[src/rtl/line_window_ctrl_pkg.sv]
// Shared definitions for the line window controller: FSM encoding, default
// geometry, operator height limits and error flag bit positions.
package line_window_ctrl_pkg;

  typedef enum logic [1:0] {
    ST_IDLE  = 2'd0,
    ST_FRAME = 2'd1,
    ST_LINE  = 2'd2,
    ST_DONE  = 2'd3
  } state_e;

  localparam int DEF_ADDR_WIDTH = 11;
  localparam int OP_HEIGHT_MIN  = 3;
  localparam int OP_HEIGHT_MAX  = 7;
  localparam int LINE_COUNT_W   = 12;

  localparam int ERR_OVF = 0;
  localparam int ERR_LEN = 1;

endpackage

[src/rtl/line_window_ctrl_en_delay_line.sv]
// Parameterised-depth shift register used to align write strobes, operator
// enables and window flags with the line buffer read latency.
module en_delay_line #(
  parameter int WIDTH = 1,
  parameter int DEPTH = 1
) (
  input  logic             clk,
  input  logic             rst_n,
  input  logic [WIDTH-1:0] din,
  output logic [WIDTH-1:0] dout
);

  logic [WIDTH-1:0] pipe_q [DEPTH];

  always_ff @(posedge clk or negedge rst_n) begin
    if (!rst_n) begin
      for (int i = 0; i < DEPTH; i++) pipe_q[i] <= '0;
    end else begin
      pipe_q[0] <= din;
      for (int i = 1; i < DEPTH; i++) pipe_q[i] <= pipe_q[i-1];
    end
  end

  assign dout = pipe_q[DEPTH-1];

endmodule

[src/rtl/line_window_ctrl.sv]
// Frame/line sequencer for a line-buffered 2-D operator: generates line buffer
// addresses and strobes, counts lines, tracks line width and flags errors.
module line_window_ctrl
  import line_window_ctrl_pkg::*;
#(
  parameter int DATA_WIDTH      = 8,
  parameter int ADDR_WIDTH      = DEF_ADDR_WIDTH,
  parameter int OPERATOR_HEIGHT = 3
) (
  input  logic                    clk,
  input  logic                    rst_n,
  input  logic                    Vsync,
  input  logic                    DataEn,
  output logic [ADDR_WIDTH-1:0]   addra,
  output logic [ADDR_WIDTH-1:0]   addrb,
  output logic                    web,
  output logic                    OperatorDataEn,
  output logic                    WindowValid,
  output logic [LINE_COUNT_W-1:0] LineCount,
  output logic [ADDR_WIDTH:0]     LineWidth,
  output logic                    FrameDone,
  output logic [1:0]              ErrFlags
);

  generate
    if (DATA_WIDTH < 1 || ADDR_WIDTH < 1 ||
        OPERATOR_HEIGHT < OP_HEIGHT_MIN || OPERATOR_HEIGHT > OP_HEIGHT_MAX ||
        (OPERATOR_HEIGHT % 2) == 0) begin : g_bad_param
      $error("line_window_ctrl: illegal parameter combination");
    end
  endgenerate

  localparam logic [ADDR_WIDTH:0]     MAX_CNT = {1'b1, {ADDR_WIDTH{1'b0}}};
  localparam logic [ADDR_WIDTH-1:0]   MAX_COL = '1;
  localparam logic [LINE_COUNT_W-1:0] LC_MAX  = '1;
  localparam logic [LINE_COUNT_W-1:0] LC_GATE = LINE_COUNT_W'(OPERATOR_HEIGHT - 1);
  localparam logic [ADDR_WIDTH+1:0]   HALF_X  = (ADDR_WIDTH+2)'((OPERATOR_HEIGHT - 1) / 2);
  localparam int                      S1_W    = ADDR_WIDTH + 3;

  state_e                  state_q, state_d;
  logic                    vlow_q;
  logic [ADDR_WIDTH:0]     pix_cnt_q, pix_cnt_d;
  logic [LINE_COUNT_W-1:0] line_cnt_q, line_cnt_d;
  logic [ADDR_WIDTH:0]     line_width_q, line_width_d;
  logic [1:0]              err_q, err_d;

  logic                    vs_rise, in_frame, pix, line_end, col_sat;
  logic [ADDR_WIDTH-1:0]   col;
  logic [ADDR_WIDTH+1:0]   col_x;
  logic                    web_in, ode_in, win_in, win_d1;
  logic [S1_W-1:0]         s1_in, s1_out;

  // vlow_q starts at 0, so a Vsync already high when reset releases is never
  // mistaken for a rising edge; a frame must begin from a seen-low Vsync.
  assign vs_rise  = Vsync & vlow_q;
  assign in_frame = (state_q == ST_FRAME) || (state_q == ST_LINE);
  assign pix      = in_frame & Vsync & DataEn;
  assign line_end = (state_q == ST_LINE) & (~DataEn | ~Vsync);
  assign col_sat  = (pix_cnt_q == MAX_CNT);
  assign col      = col_sat ? MAX_COL : pix_cnt_q[ADDR_WIDTH-1:0];
  assign col_x    = {2'b00, col};

  always_ff @(posedge clk or negedge rst_n) begin
    if (!rst_n) begin
      state_q      <= ST_IDLE;
      vlow_q       <= 1'b0;
      pix_cnt_q    <= '0;
      line_cnt_q   <= '0;
      line_width_q <= '0;
      err_q        <= '0;
    end else begin
      state_q      <= state_d;
      vlow_q       <= ~Vsync;
      pix_cnt_q    <= pix_cnt_d;
      line_cnt_q   <= line_cnt_d;
      line_width_q <= line_width_d;
      err_q        <= err_d;
    end
  end

  always_comb begin
    state_d = state_q;
    case (state_q)
      ST_IDLE:  if (vs_rise) state_d = ST_FRAME;
      ST_FRAME: begin
        if (!Vsync)      state_d = ST_DONE;
        else if (DataEn) state_d = ST_LINE;
      end
      ST_LINE: begin
        if (!Vsync)       state_d = ST_DONE;
        else if (!DataEn) state_d = ST_FRAME;
      end
      ST_DONE:  state_d = ST_IDLE;
      default:  state_d = ST_IDLE;
    endcase
  end

  always_comb begin
    pix_cnt_d    = pix_cnt_q;
    line_cnt_d   = line_cnt_q;
    line_width_d = line_width_q;
    err_d        = err_q;
    if (state_q == ST_IDLE && vs_rise) begin
      pix_cnt_d    = '0;
      line_cnt_d   = '0;
      line_width_d = '0;
      err_d        = '0;
    end else begin
      // Pixels past the last address keep reading the final column, never write.
      if (pix && !col_sat) pix_cnt_d = pix_cnt_q + 1'b1;
      if (pix && col_sat)  err_d[ERR_OVF] = 1'b1;
      if (line_end) begin
        pix_cnt_d = '0;
        if (line_cnt_q != LC_MAX) line_cnt_d = line_cnt_q + 1'b1;
        if (line_cnt_q == '0)                 line_width_d = pix_cnt_q;
        else if (pix_cnt_q != line_width_q)   err_d[ERR_LEN] = 1'b1;
      end
    end
  end

  // Window flag carries the centre-column range test alongside the enable.
  assign web_in = pix & ~col_sat;
  assign ode_in = pix & (line_cnt_q >= LC_GATE);
  assign win_in = ode_in & (col_x >= HALF_X) & ((col_x + HALF_X) < {1'b0, line_width_q});
  assign s1_in  = {col, web_in, ode_in, win_in};

  en_delay_line #(
    .WIDTH (S1_W),
    .DEPTH (1)
  ) u_stage1 (
    .clk   (clk),
    .rst_n (rst_n),
    .din   (s1_in),
    .dout  (s1_out)
  );

  assign addrb          = s1_out[S1_W-1:3];
  assign web            = s1_out[2];
  assign OperatorDataEn = s1_out[1];
  assign win_d1         = s1_out[0];

  en_delay_line #(
    .WIDTH (1),
    .DEPTH (OPERATOR_HEIGHT - 1)
  ) u_win (
    .clk   (clk),
    .rst_n (rst_n),
    .din   (win_d1),
    .dout  (WindowValid)
  );

  assign addra     = col;
  assign LineCount = line_cnt_q;
  assign LineWidth = line_width_q;
  assign ErrFlags  = err_q;
  assign FrameDone = (state_q == ST_DONE);

endmodule

[config.mk]
export PLATFORM = ihp-sg13g2
export DESIGN_NAME = line_window_ctrl
export DESIGN_NICKNAME = d
export VERILOG_FILES = /design/src/rtl/line_window_ctrl_pkg.sv /design/src/rtl/line_window_ctrl_en_delay_line.sv /design/src/rtl/line_window_ctrl.sv
export SDC_FILE = /design/constraint.sdc
export NUM_CORES = 1
export LEC_CHECK = 0
export ABC_AREA = 1
export BUFFER_PORTS_ARGS = -buffer_cell sg13g2_buf_2
export CELL_PAD_IN_SITES_DETAIL_PLACEMENT = 1
export CELL_PAD_IN_SITES_GLOBAL_PLACEMENT = 2
export CORE_MARGIN = 22
export CORE_UTILIZATION = 27
export CTS_CLUSTER_DIAMETER = 40
export DETAILED_ROUTE_END_ITERATION = 6
export PLACE_DENSITY_LB_ADDON = 0.3
export SLEW_MARGIN = 30
export SYNTH_ARGS = -nofsm -noshare
export SYNTH_HDL_FRONTEND = slang
export SYNTH_HIERARCHICAL = 1
export SYNTH_SLANG_ARGS = --single-unit
[constraint.sdc]
create_clock -name clk -period 2 [get_ports clk]
set_input_delay 0.3 -clock clk [delete_from_list [all_inputs] [get_ports clk]]
set_output_delay 0.3 -clock clk [all_outputs]
set_load 0.03 [all_outputs]
==> out/qor.yml, run 1 <==
global_route:
  maximum_number_of_pins_on_one_net_before_global_route_repair: 17
  grt_antenna_before_repair: 0
  grt_pass1_wl_mm: 19.00
  vias_in_the_first_global_route: 2792
  grt_overflow_total: 0
  grt_usage: 0.05156
pwr:
  pwr_dens_mw_per_mm2: 580.7
  irDropWorstVdd_mv: 10.69
  p_total_mw: 3.630
  internal_power_mw: 2.655
  total_leakage_power_nw: 775.8
  clockPowerShare: 0.266
  netSwitchingFraction: 0.2684
  power.sequential.fraction: 0.519
  power.net_switching_mw: 0.9742
  power.combinational.fraction: 0.215
clocking:
  tritoncts_clock_tree: "done"
  worst_setup_hold_path_clk_slew_ns: 0.03
  clock_tree.htree_level_count: 4
  cts.repair.resized: 0
  clk_path_buf_depth: 2
  cts_inserted_buffers: 17
  buffer_cell_driving_the_clock_tree_root: "buf_4"
  clk-insertion-delay-late_ns: 0.34
  cts_num_sinks: 57
sta:
  setup_slack_ns: 0.3346
  max_freq_mhz: 600.5
  maxSlewHeadroom: 0.8773
  worstMarginPinSlew_ns: 0.3078
  finalCriticalPeriod_ns: 1.665
  final_min_period_over_clock_period: 0.8327
  timing_max_transition_violations_final: 0
  fanout_violations: 1
  timing.final.setup_violations: 0
  grt_setup_unrepaired: "no"
  finClkSkew_ns: 0.009840
  hold_violations: 0
  totalNegativeSetupSlack_ns: 0
  finalHoldWorstSlack_ns: 0.1493
floorplan:
  row_count: 36
  die_area_mm2: 0.03333
  nWellTaps: 0
  initial_core_util: 0.2756
  ios: 56
  core_region_area_mm2: 0.01881
  die_height_um: 182.6
  die-width_um: 182.6
layout:
  postLayoutCoreUtil: 0.3323
  n_antenna_cell: 0
  area.growth.synth_to_final_pct: 20.58
  finalNetCount: 433
  post_route_cells_drive_above_1_share: 0.2419
  fill_cells: 1381
min_path:
  hold_path_depth: 2
  timing.hold.worst_endpoint: "vlow_q$_DFF_PN0_"
  timing.hold.worst.start: "Vsync"
  hold_path_class: "primary input to flip-flop"
placed_design:
  detailedPlace.worstSlack_ns: 0.1250
  globalplace.congestion: 0.5046
  dp.final_hpwl_mm: 9.589
  numPortBuffers: 55
route:
  detailroute.via_count: 2519
  routed-wl-metal3_mm: 5.874
  route.antenna.remaining_nets: 0
  drt-metal2-wl_mm: 6.422
  via_per_inst: 5.804
  dr_wl_metal4_um: 29
  routed_wirelength_mm: 12.33
  detail_route.wl_per_cell_um: 28.40
  drc: 0
  drt_iter0_markers: 109
  drt_first_pass_iters: 4
setup_path:
  worst_r2r_endpoint: "u_stage1/dout[0]$_DFF_PN0_"
  worstPathRequired_ns: 2.22
  worst-endpoint-arrival_ns: 1.88
  r2r_start: "pix_cnt_q[0]$_DFFE_PN0P_"
  regToRegSetupSlack_ns: 0.33
  r2r.worst_path.cells: 18
  critical_path_peak_fanout: 6
  endpoint_kind: "flip-flop"
  worstSetupPathType: "flip-flop to flip-flop"
  critPathLaunchType: "flip-flop"
synth:
  synth.yosys.seq_area_share: 0.5387
  synth_top_cells_by_area: "dfrbpq_1 54%, nand2_1 9.8%, o21ai_1 6.1%"
  synthesis.area_per_instance_um2: 15.34
  post-synth-top-area-cell: "dfrbpq_1"
  netlist_area_mm2: 0.005184
  synth.ff_latch_count: 57
  synth.net_count: 342
  synth.lib_cells_used.distinct: 26
  yosysWarnings: 5
  yosys.area.top_type_share: 0.5387
  synthesis.instances: 338
status:
  violations: "max-fanout violations"
  status: "finished, violations left"
run:
  max_cap_violations: 0
==> layer usage <==
metal	GRT usage	part of all wire	up-vias
Metal5	0	0	-
Metal4	0	0.0024	0
Metal3	0.09004	0.48	10
Metal2	0.1192	0.52	1187
Metal1	-	-	1322
==> sequential cells by signal, indices dropped and copies added, names as in the netlist <==
signal and count:
vlow_q 1, state_q 2, LineWidth 12, u_stage1/dout 14
ErrFlags 2, pix_cnt_q 12, LineCount 12, u_win/pipe_q 1
u_win/dout 1
==> logic make-up (layout without fill, tap and decap cells) <==
| kind of cell | Yosys count | count (layout) | share of synthesized area |
|---|---|---|---|
| buf+inv | 63 | 159 | 0.07526 |
| simple gates | 140 | 140 | 0.2272 |
| flops | 57 | 57 | 0.5387 |
| xor+xnor | 12 | 12 | 0.03360 |
| compound gates | 66 | 66 | 0.1252 |
==> repair_timing <==
item,CTS,global route
setup buffers,0,2
endpoints found under the setup margin,0,4
hold buffers,0,0
==> how the worst max path moves through the flow <==
stage                             start                          to  cells past startpoint
2_1_floorplan  LineCount[1]$_DFFE_PN0P_    LineCount[6]$_DFFE_PN0P_                     14
3_3_place_gp   LineCount[2]$_DFFE_PN0P_    LineCount[8]$_DFFE_PN0P_                     13
3_5_place_dp   LineCount[2]$_DFFE_PN0P_    LineCount[9]$_DFFE_PN0P_                     13
4_1_cts        LineCount[2]$_DFFE_PN0P_    LineCount[9]$_DFFE_PN0P_                     13
5_1_grt        pix_cnt_q[1]$_DFFE_PN0P_                    addra[4]                      7
6_report       pix_cnt_q[0]$_DFFE_PN0P_  u_stage1/dout[0]$_DFF_PN0_                     18
==> layout make-up <==
cell class	count	area, um2	area share
timing repair buffer	77	680.4	0.1089
sequential	57	2792	0.4467
inverter	58	346.6	0.05544
clock buffer	17	391.9	0.06270
clock inverter	7	38.10	0.006096
multi-input combinational	218	2001	0.3202
==> synth_stat cells (all sizes together) <==
| library cell | n |
|---|---|
| nand2 | 82 |
| inv | 58 |
| dfrbpq | 57 |
| o21ai | 35 |
| nor2 | 29 |
| a21oi | 18 |
| xnor2 | 12 |
| a22oi | 10 |
| nand3 | 6 |
| nand4 | 6 |
| buf | 5 |
| nor3 | 4 |
| nor4 | 4 |
| a221oi | 3 |
| nand2b | 3 |
| nand3b | 2 |
| nor2b | 2 |
| and2 | 1 |
| and3 | 1 |
==> critical path, cell delays in order, from the launching register on <==
cell      delay [ns]
dfrbpq_1        0.25
nand2_2         0.09
inv_2           0.04
nand2_2         0.06
nor2_2          0.08
nand2_2         0.09
inv_2           0.06
nand3_1         0.21
nor2_2          0.10
inv_2           0.05
nor2_2          0.07
inv_1           0.05
nand2_2         0.05
inv_1           0.05
a21oi_2         0.06
nand2_1         0.07
nand2_1         0.05
nand2_1         0.07
a21oi_2         0.06
==> placed cells by master, fill, tap and decap left out, types with 4 or more instances in the layout <==
master / netlist / layout
a21oi_1: 15 / 15
a22oi_1: 10 / 10
buf_1: 4 / 18
buf_2: 0 / 58
buf_8: 0 / 17
dfrbpq_1: 57 / 57
inv_1: 53 / 60
nand2_1: 70 / 70
nand2_2: 12 / 12
nand3_1: 6 / 6
nand4_1: 6 / 6
nor2_1: 21 / 21
nor2_2: 8 / 8
nor4_1: 4 / 4
o21ai_1: 35 / 35
xnor2_1: 12 / 12
==> power by group through the flow <==
| stage | Clock [mW] | Combinational (mW) | Sequential [mW] |
|---|---|---|---|
| floorplan | 0 | 0.393 | 1.99 |
| global placement | 0 | 0.779 | 1.90 |
| detailed placement | 0 | 0.781 | 1.90 |
| CTS | 0.989 | 0.785 | 1.89 |
| global route | 1.03 | 0.875 | 1.90 |
| finish | 0.965 | 0.781 | 1.88 |
==> per-stage QoR <==
stage          cell area (um2)  cells
6_report                  6251    434
3_5_place_dp              5790    408
5_1_grt                   6251    434
2_1_floorplan             5184    338
4_1_cts                   6220    432
3_3_place_gp              5790    408
Note: power is estimated with default switching activity, not from simulation.
==> run 2, diff against run 1 <==
Clock period 2 ns to 1.41 ns, I/O delays scaled along.
==> out/qor.yml, run 2 (same netlist as run 1, synthesis figures left out) <==
pwr:
  p_total_mw: 5.591  # +54%
  irDropWorstVdd_mv: 6.301  # -41%
  total_leakage_power_nw: 713.8  # -8.0%
  pwr_dens_mw_per_mm2: 763.4  # +31%
sta:
  finalHoldWorstSlack_ns: 0.06197  # -0.08737 ns
  timing_max_transition_violations_final: 0  # unchanged
  timing.final.setup_violations: 5  # +5
  maxSlewHeadroom: 0.9002  # +0.02294
  fanout_violations: 1  # unchanged
  hold_violations: 0  # unchanged
  finClkSkew_ns: 0.009625  # -0.0002159 ns
  finalCriticalPeriod_ns: 1.457  # -0.2080 ns
  setup_slack_ns: -0.04732  # -0.3820 ns
  final_min_period_over_clock_period: 1.034  # +0.2009
  worstMarginPinSlew_ns: 0.2503  # -0.05751 ns
  grt_setup_unrepaired: "yes"
  totalNegativeSetupSlack_ns: -0.09028  # -0.09028 ns
  max_freq_mhz: 686.2  # +14%
route:
  drc: 0  # unchanged
  drt_first_pass_iters: 4  # unchanged
  via_per_inst: 5.405  # -6.9%
  routed_wirelength_mm: 13.89  # +13%
  drt_iter0_markers: 138  # +27%
  detailroute.via_count: 2827  # +12%
  route.antenna.remaining_nets: 0  # unchanged
  detail_route.wl_per_cell_um: 26.55  # -6.5%
placed_design:
  numPortBuffers: 55  # unchanged
  dp.final_hpwl_mm: 10.07  # +5.0%
  numPlacedInstances: 445  # +9.1%
  globalplace.congestion: 0.5092  # +0.91%
  placedInstanceArea_mm2: 0.006104  # +5.4%
global_route:
  busiest_layer: "Metal2"
  grt_pass1_wl_mm: 21.02  # +11%
  grt_util_metal4: 0  # unchanged
  maximum_number_of_pins_on_one_net_before_global_route_repair: 17  # unchanged
  vias_in_the_first_global_route: 3027  # +8.4%
  grt_antenna_before_repair: 0  # unchanged
  gr_layer_usage_metal2: 0.1449  # +0.02573
  grt_overflow_total: 0  # unchanged
  grt_usage: 0.05681  # +0.005250
  globalRoutemetal3Util: 0.08880  # -0.001245
setup_path:
  endpoint_kind: "flip-flop"
  r2r.worst_path.cells: 17  # -1
  critPathLaunchType: "flip-flop"
  worstSetupPathType: "flip-flop to flip-flop"
  critical_path_peak_fanout: 4  # -2
  worst-endpoint-arrival_ns: 1.67  # -0.21 ns
  worstPathRequired_ns: 1.63  # -0.59 ns
clocking:
  worst_setup_hold_path_clk_slew_ns: 0.03  # about the same
  cts_hold_bufs: 0  # unchanged
  clock_tree.htree_level_count: 4  # unchanged
  buffer_cell_driving_the_clock_tree_root: "buf_4"
  tritoncts_clock_tree: "done"
  clk-insertion-delay-late_ns: 0.33  # about the same
  cts_num_sinks: 57  # unchanged
  cts_inserted_buffers: 17  # unchanged
  clk_path_buf_depth: 2  # unchanged
layout:
  multi_input_comb_area_mm2: 0.002166  # +8.3%
  post_route_cells_drive_above_1_share: 0.3117  # +0.06973
  post-route-cell-area_mm2: 0.007323  # +17%
  area.growth.synth_to_final_pct: 41.27
  fill_cells: 1364  # -1.2%
  largest_register_ff_count: 14  # unchanged
  n_antenna_cell: 0  # unchanged
  mostFrequentLayoutCell: "buf_1"
  regArea_mm2: 0.002805  # +0.45%
  final_cells: 523  # +21%
  finalNetCount: 514  # +19%
  final_cell_mix: "92 x buf_1, 58 x inv_1, 58 x buf_2, 52 x nand2_1, 50 x dfrbpq_1"
floorplan:
  initial_core_util: 0.2756  # unchanged
  core_region_area_mm2: 0.01881  # unchanged
  die-width_um: 182.6  # unchanged
  die_area_mm2: 0.03333  # unchanged
  nWellTaps: 0  # unchanged
  die_height_um: 182.6  # unchanged
  row_count: 36  # unchanged
  ios: 56  # unchanged
run:
  max_cap_violations: 0  # unchanged
min_path:
  hold_path_class: "primary input to flip-flop"
  hold_path_depth: 2  # unchanged
status:
  violations: "max-fanout violations, negative setup slack"
  status: "finished, violations left"
## run 2: worst paths after layout
kind | start | to | slack [ns]
max | pix_cnt_q[0]$_DFFE_PN0P_ | u_stage1/dout[0]$_DFF_PN0_ | -0.05
min | Vsync | vlow_q$_DFF_PN0_ | 0.06
max reg2reg | pix_cnt_q[0]$_DFFE_PN0P_ | u_stage1/dout[0]$_DFF_PN0_ | -0.05
min reg2reg | u_win/pipe_q[1]$_DFF_PN0_ | u_win/dout$_DFF_PN0_ | 0.19
max in group asynchronous | rst_n | LineCount[2]$_DFFE_PN0P_ | 0.85
min in group asynchronous | rst_n | LineWidth[5]$_DFFE_PN0P_ | 0.16
## run 2: where the power goes
group	internal [mW]	switching [mW]
clock network	0.932	0.536
registers	2.53	0.112
logic	0.572	0.903
## run 2: what timing repair did
action	4_1_cts	5_1_grt
setup buffers	36	19
endpoints found under the setup margin	15	37
pin swaps	13	23
gates resized for setup	19	55
## run 2: per-layer routing
layer	up-vias	routed length [um]
Metal1	1496	-
Metal2	1307	7576
Metal3	24	6146
Metal4	0	164
Metal5	-	0
## run 2: critical path, stage by stage, from the launching register on
cell	delay (ns)
dfrbpq_2	0.20
nand2_2	0.06
inv_2	0.04
nand2_2	0.06
nor2_2	0.07
nand2_2	0.07
inv_2	0.04
nand3_1	0.06
buf_2	0.10
buf_1	0.08
xnor2_1	0.13
inv_1	0.06
a22oi_1	0.12
nand2_2	0.09
nand2_2	0.04
nand2_2	0.05
nand2_2	0.04
a21oi_2	0.04
## run 2: layout make-up
type                       count  area share
multi-input combinational    218      0.2958
clock inverter                 7    0.005203
inverter                      58     0.04782
timing repair buffer         158      0.2066
clock buffer                  25     0.06145
sequential                    57      0.3831
## run 2: per-stage QoR
stage	setup slack [ns]	util
final	-0.04732	0.3893
after global placement	0.005483	0.3245
after CTS	-0.009658	0.3685
after global routing	-0.1708	0.3893
after floorplan	-0.01406	-
after detailed placement	-0.02377	0.3245
==> run 3, diff against run 2 <==
Settings changed: ABC_AREA 1 to not set.
==> out/qor.yml, run 3 <==
floorplan:
  nWellTaps: 0  # unchanged
  row_count: 38  # +5.6%
  die_area_mm2: 0.03654  # +9.6%
  die_height_um: 191.1  # +4.7%
  initial_core_util: 0.2771  # +0.001530
  core_region_area_mm2: 0.02110  # +12%
  die-width_um: 191.1  # +4.7%
  ios: 56  # unchanged
clocking:
  cts_num_sinks: 57  # unchanged
  clk-insertion-delay-late_ns: 0.30  # -0.03 ns
  worst_setup_hold_path_clk_slew_ns: 0.03  # about the same
  buffer_cell_driving_the_clock_tree_root: "buf_8"
  clock_tree.htree_level_count: 4  # unchanged
  cts_inserted_buffers: 17  # unchanged
  clk_path_buf_depth: 2  # unchanged
  tritoncts_clock_tree: "done"
layout:
  largest_register_ff_count: 14  # unchanged
  regArea_mm2: 0.002801  # -0.13%
  final_cell_mix: "70 x buf_1, 52 x dfrbpq_1, 51 x buf_2, 45 x o21ai_1, 32 x inv_1"
  post_route_cells_drive_above_1_share: 0.2382  # -0.07347
  area.growth.synth_to_final_pct: 34.82
  mostFrequentLayoutCell: "buf_1"
  multi_input_comb_area_mm2: 0.002700  # +25%
  finalNetCount: 507  # -1.4%
  n_antenna_cell: 0  # unchanged
  fill_cells: 1497  # +9.8%
  final_cells: 508  # -2.9%
  post-route-cell-area_mm2: 0.007882  # +7.6%
setup_path:
  worstPathRequired_ns: 1.20  # -0.43 ns
  worst-endpoint-arrival_ns: 1.20  # -0.47 ns
  critical_path.max_stage_delay_ns: 0.19  # about the same
  critical_path_peak_fanout: 6  # +2
  timing.critical_path.cells: "nor3_1 > nand4_1 > buf_4 > buf_16 > nand2_2 > buf_8"
  critPathTopFamily: "simple AND/OR/NAND/NOR gates"
  critPathLaunchType: "flip-flop"
  endpoint_kind: "output pin"
  cp_slowest_cell: "dfrbpq_1"
  worstSetupPathType: "flip-flop to output pin"
  timing.critical_path.buf_inv: 3  # -2
sta:
  hold_violations: 0  # unchanged
  setup_slack_ns: -0.001383  # +0.04594 ns
  worstMarginPinSlew_ns: 0.2447  # -0.005562 ns
  fanout_violations: 1  # unchanged
  totalNegativeSetupSlack_ns: -0.003147  # +0.08713 ns
  maxSlewHeadroom: 0.9024  # +0.002219
  grt_setup_unrepaired: "yes"
  finClkSkew_ns: 0.008907  # -0.0007180 ns
  timing.final.setup_violations: 3  # -2
  finalCriticalPeriod_ns: 1.411  # -0.04594 ns
  final_min_period_over_clock_period: 1.001  # -0.03258
  timing_max_transition_violations_final: 0  # unchanged
  max_freq_mhz: 708.5  # +3.3%
placed_design:
  dp.final_hpwl_mm: 11.54  # +15%
  numPlacedInstances: 468  # +5.2%
  numPortBuffers: 55  # unchanged
  placedInstanceArea_mm2: 0.006635  # +8.7%
  globalplace.congestion: 0.5046  # -0.90%
  detailedPlace.worstSlack_ns: -0.1681  # -0.1443 ns
route:
  drc: 0  # unchanged
  drt_first_pass_iters: 4  # unchanged
  via_per_inst: 6.002  # +11%
  detail_route.wl_per_cell_um: 29.69  # +12%
  route.antenna.remaining_nets: 0  # unchanged
  detailroute.via_count: 3049  # +7.9%
  drt_iter0_markers: 145  # +5.1%
  routed_wirelength_mm: 15.08  # +8.6%
global_route:
  grt_overflow_total: 0  # unchanged
  grt_usage: 0.05704  # +0.0002315
  grt_pass1_wl_mm: 22.94  # +9.1%
  vias_in_the_first_global_route: 3183  # +5.2%
  grt_antenna_before_repair: 0  # unchanged
  maximum_number_of_pins_on_one_net_before_global_route_repair: 17  # unchanged
synth:
  synth.net_count: 367  # +7.3%
  synthesis.instances: 363  # +7.4%
  synth.ff_latch_count: 57  # unchanged
  synth_top_cells_by_area: "dfrbpq_1 48%, o21ai_1 7.0%, xnor2_1 5.5%"
  synth.lib_cells_used.distinct: 35  # +35%
  synth.yosys.seq_area_share: 0.4777  # -0.06105
  synthesis.area_per_instance_um2: 16.10  # +5.0%
  synthFlopType: "dfrbpq_1"
  post-synth-top-area-cell: "dfrbpq_1"
  yosys.area.top_type_share: 0.4777  # -0.06105
  yosysWarnings: 5  # unchanged
  synth.most_common_cell: "dfrbpq_1"
  top_cells_by_instance_count_after_synthesis: "57 x dfrbpq_1, 45 x o21ai_1, 31 x nand2_1, 25 x inv_1, 25 x nor2_1"
  netlist_area_mm2: 0.005846  # +13%
pwr:
  p_total_mw: 6.606  # +18%
  irDropWorstVdd_mv: 16.58  # +160%
  pwr_dens_mw_per_mm2: 838.1  # +9.8%
  total_leakage_power_nw: 838.2  # +17%
run:
  max_cap_violations: 0  # unchanged
status:
  violations: "max-fanout violations, negative setup slack"
  status: "finished, violations left"
min_path:
  hold_path_class: "primary input to flip-flop"
## run 3: final timing paths
check | start | to | slack [ns] | cells past startpoint
worst max-delay path | pix_cnt_q[10]$_DFFE_PN0P_ | addra[0] | -0.001 | 6
worst min-delay path | Vsync | vlow_q$_DFF_PN0_ | 0.07 | 2
worst max register to register | pix_cnt_q[5]$_DFFE_PN0P_ | u_stage1/dout[0]$_DFF_PN0_ | 0.02 | 9
worst min register to register | u_win/pipe_q[1]$_DFF_PN0_ | u_win/dout$_DFF_PN0_ | 0.19 | 0
max in group asynchronous | rst_n | LineWidth[1]$_DFFE_PN0P_ | 0.86 | 3
min in group asynchronous | rst_n | LineCount[10]$_DFFE_PN0P_ | 0.17 | 1
## run 3: per-layer routing
layer	track usage	vias up	wire length (um)	part of all wire
Metal5	0	-	0	0
Metal2	0.1493	1419	8622	0.57
Metal3	0.08610	28	6338	0.42
Metal1	-	1602	-	-
Metal4	0	0	121	0.0080
## run 3: power breakdown
group | switching, mW | internal [mW]
registers | 0.162 | 2.53
logic | 0.942 | 0.616
clock network | 0.644 | 1.71
## run 3: cell families after synthesis
logic type / synth area share
AO/OA/AOI/OAI: 0.1251
XOR/XNOR: 0.06207
buffers and inverters: 0.07418
flip-flops: 0.4777
multiplexers: 0.003104
AND/OR/NAND/NOR: 0.2579
## run 3: worst reg2reg max path, delay by kind of cell (launching register included)
kind	cells	stage delay (ns)
AO/OA/AOI/OAI	2	0.28
AND/OR/NAND/NOR	5	0.62
buffers and inverters	2	0.16
flip-flops	1	0.21
## run 3: metrics by stage
stage / hold WS (ns) / util
5_1_grt: 0.06306 / 0.3736
6_report: 0.06682 / 0.3736
3_5_place_dp: 0.1848 / 0.3145
3_3_place_gp: 0.1848 / 0.3145
2_1_floorplan: 0.1836 / -
4_1_cts: 0.05117 / 0.3676
## run 3: what timing repair did
item,in CTS,in global routing
pin swaps,6,11
hold buffers,0,0
endpoints found under the setup margin,24,31
setup buffers,10,6
resized for setup,42,12
## run 3: layout make-up
| type | count | share of cell area |
|---|---|---|
| Multi-Input combinational cell | 259 | 0.3425 |
| Sequential cell | 57 | 0.3554 |
| Inverter | 25 | 0.01727 |
| Clock inverter | 7 | 0.004834 |
| Clock buffer | 17 | 0.09507 |
| Timing Repair Buffer | 143 | 0.1849 |
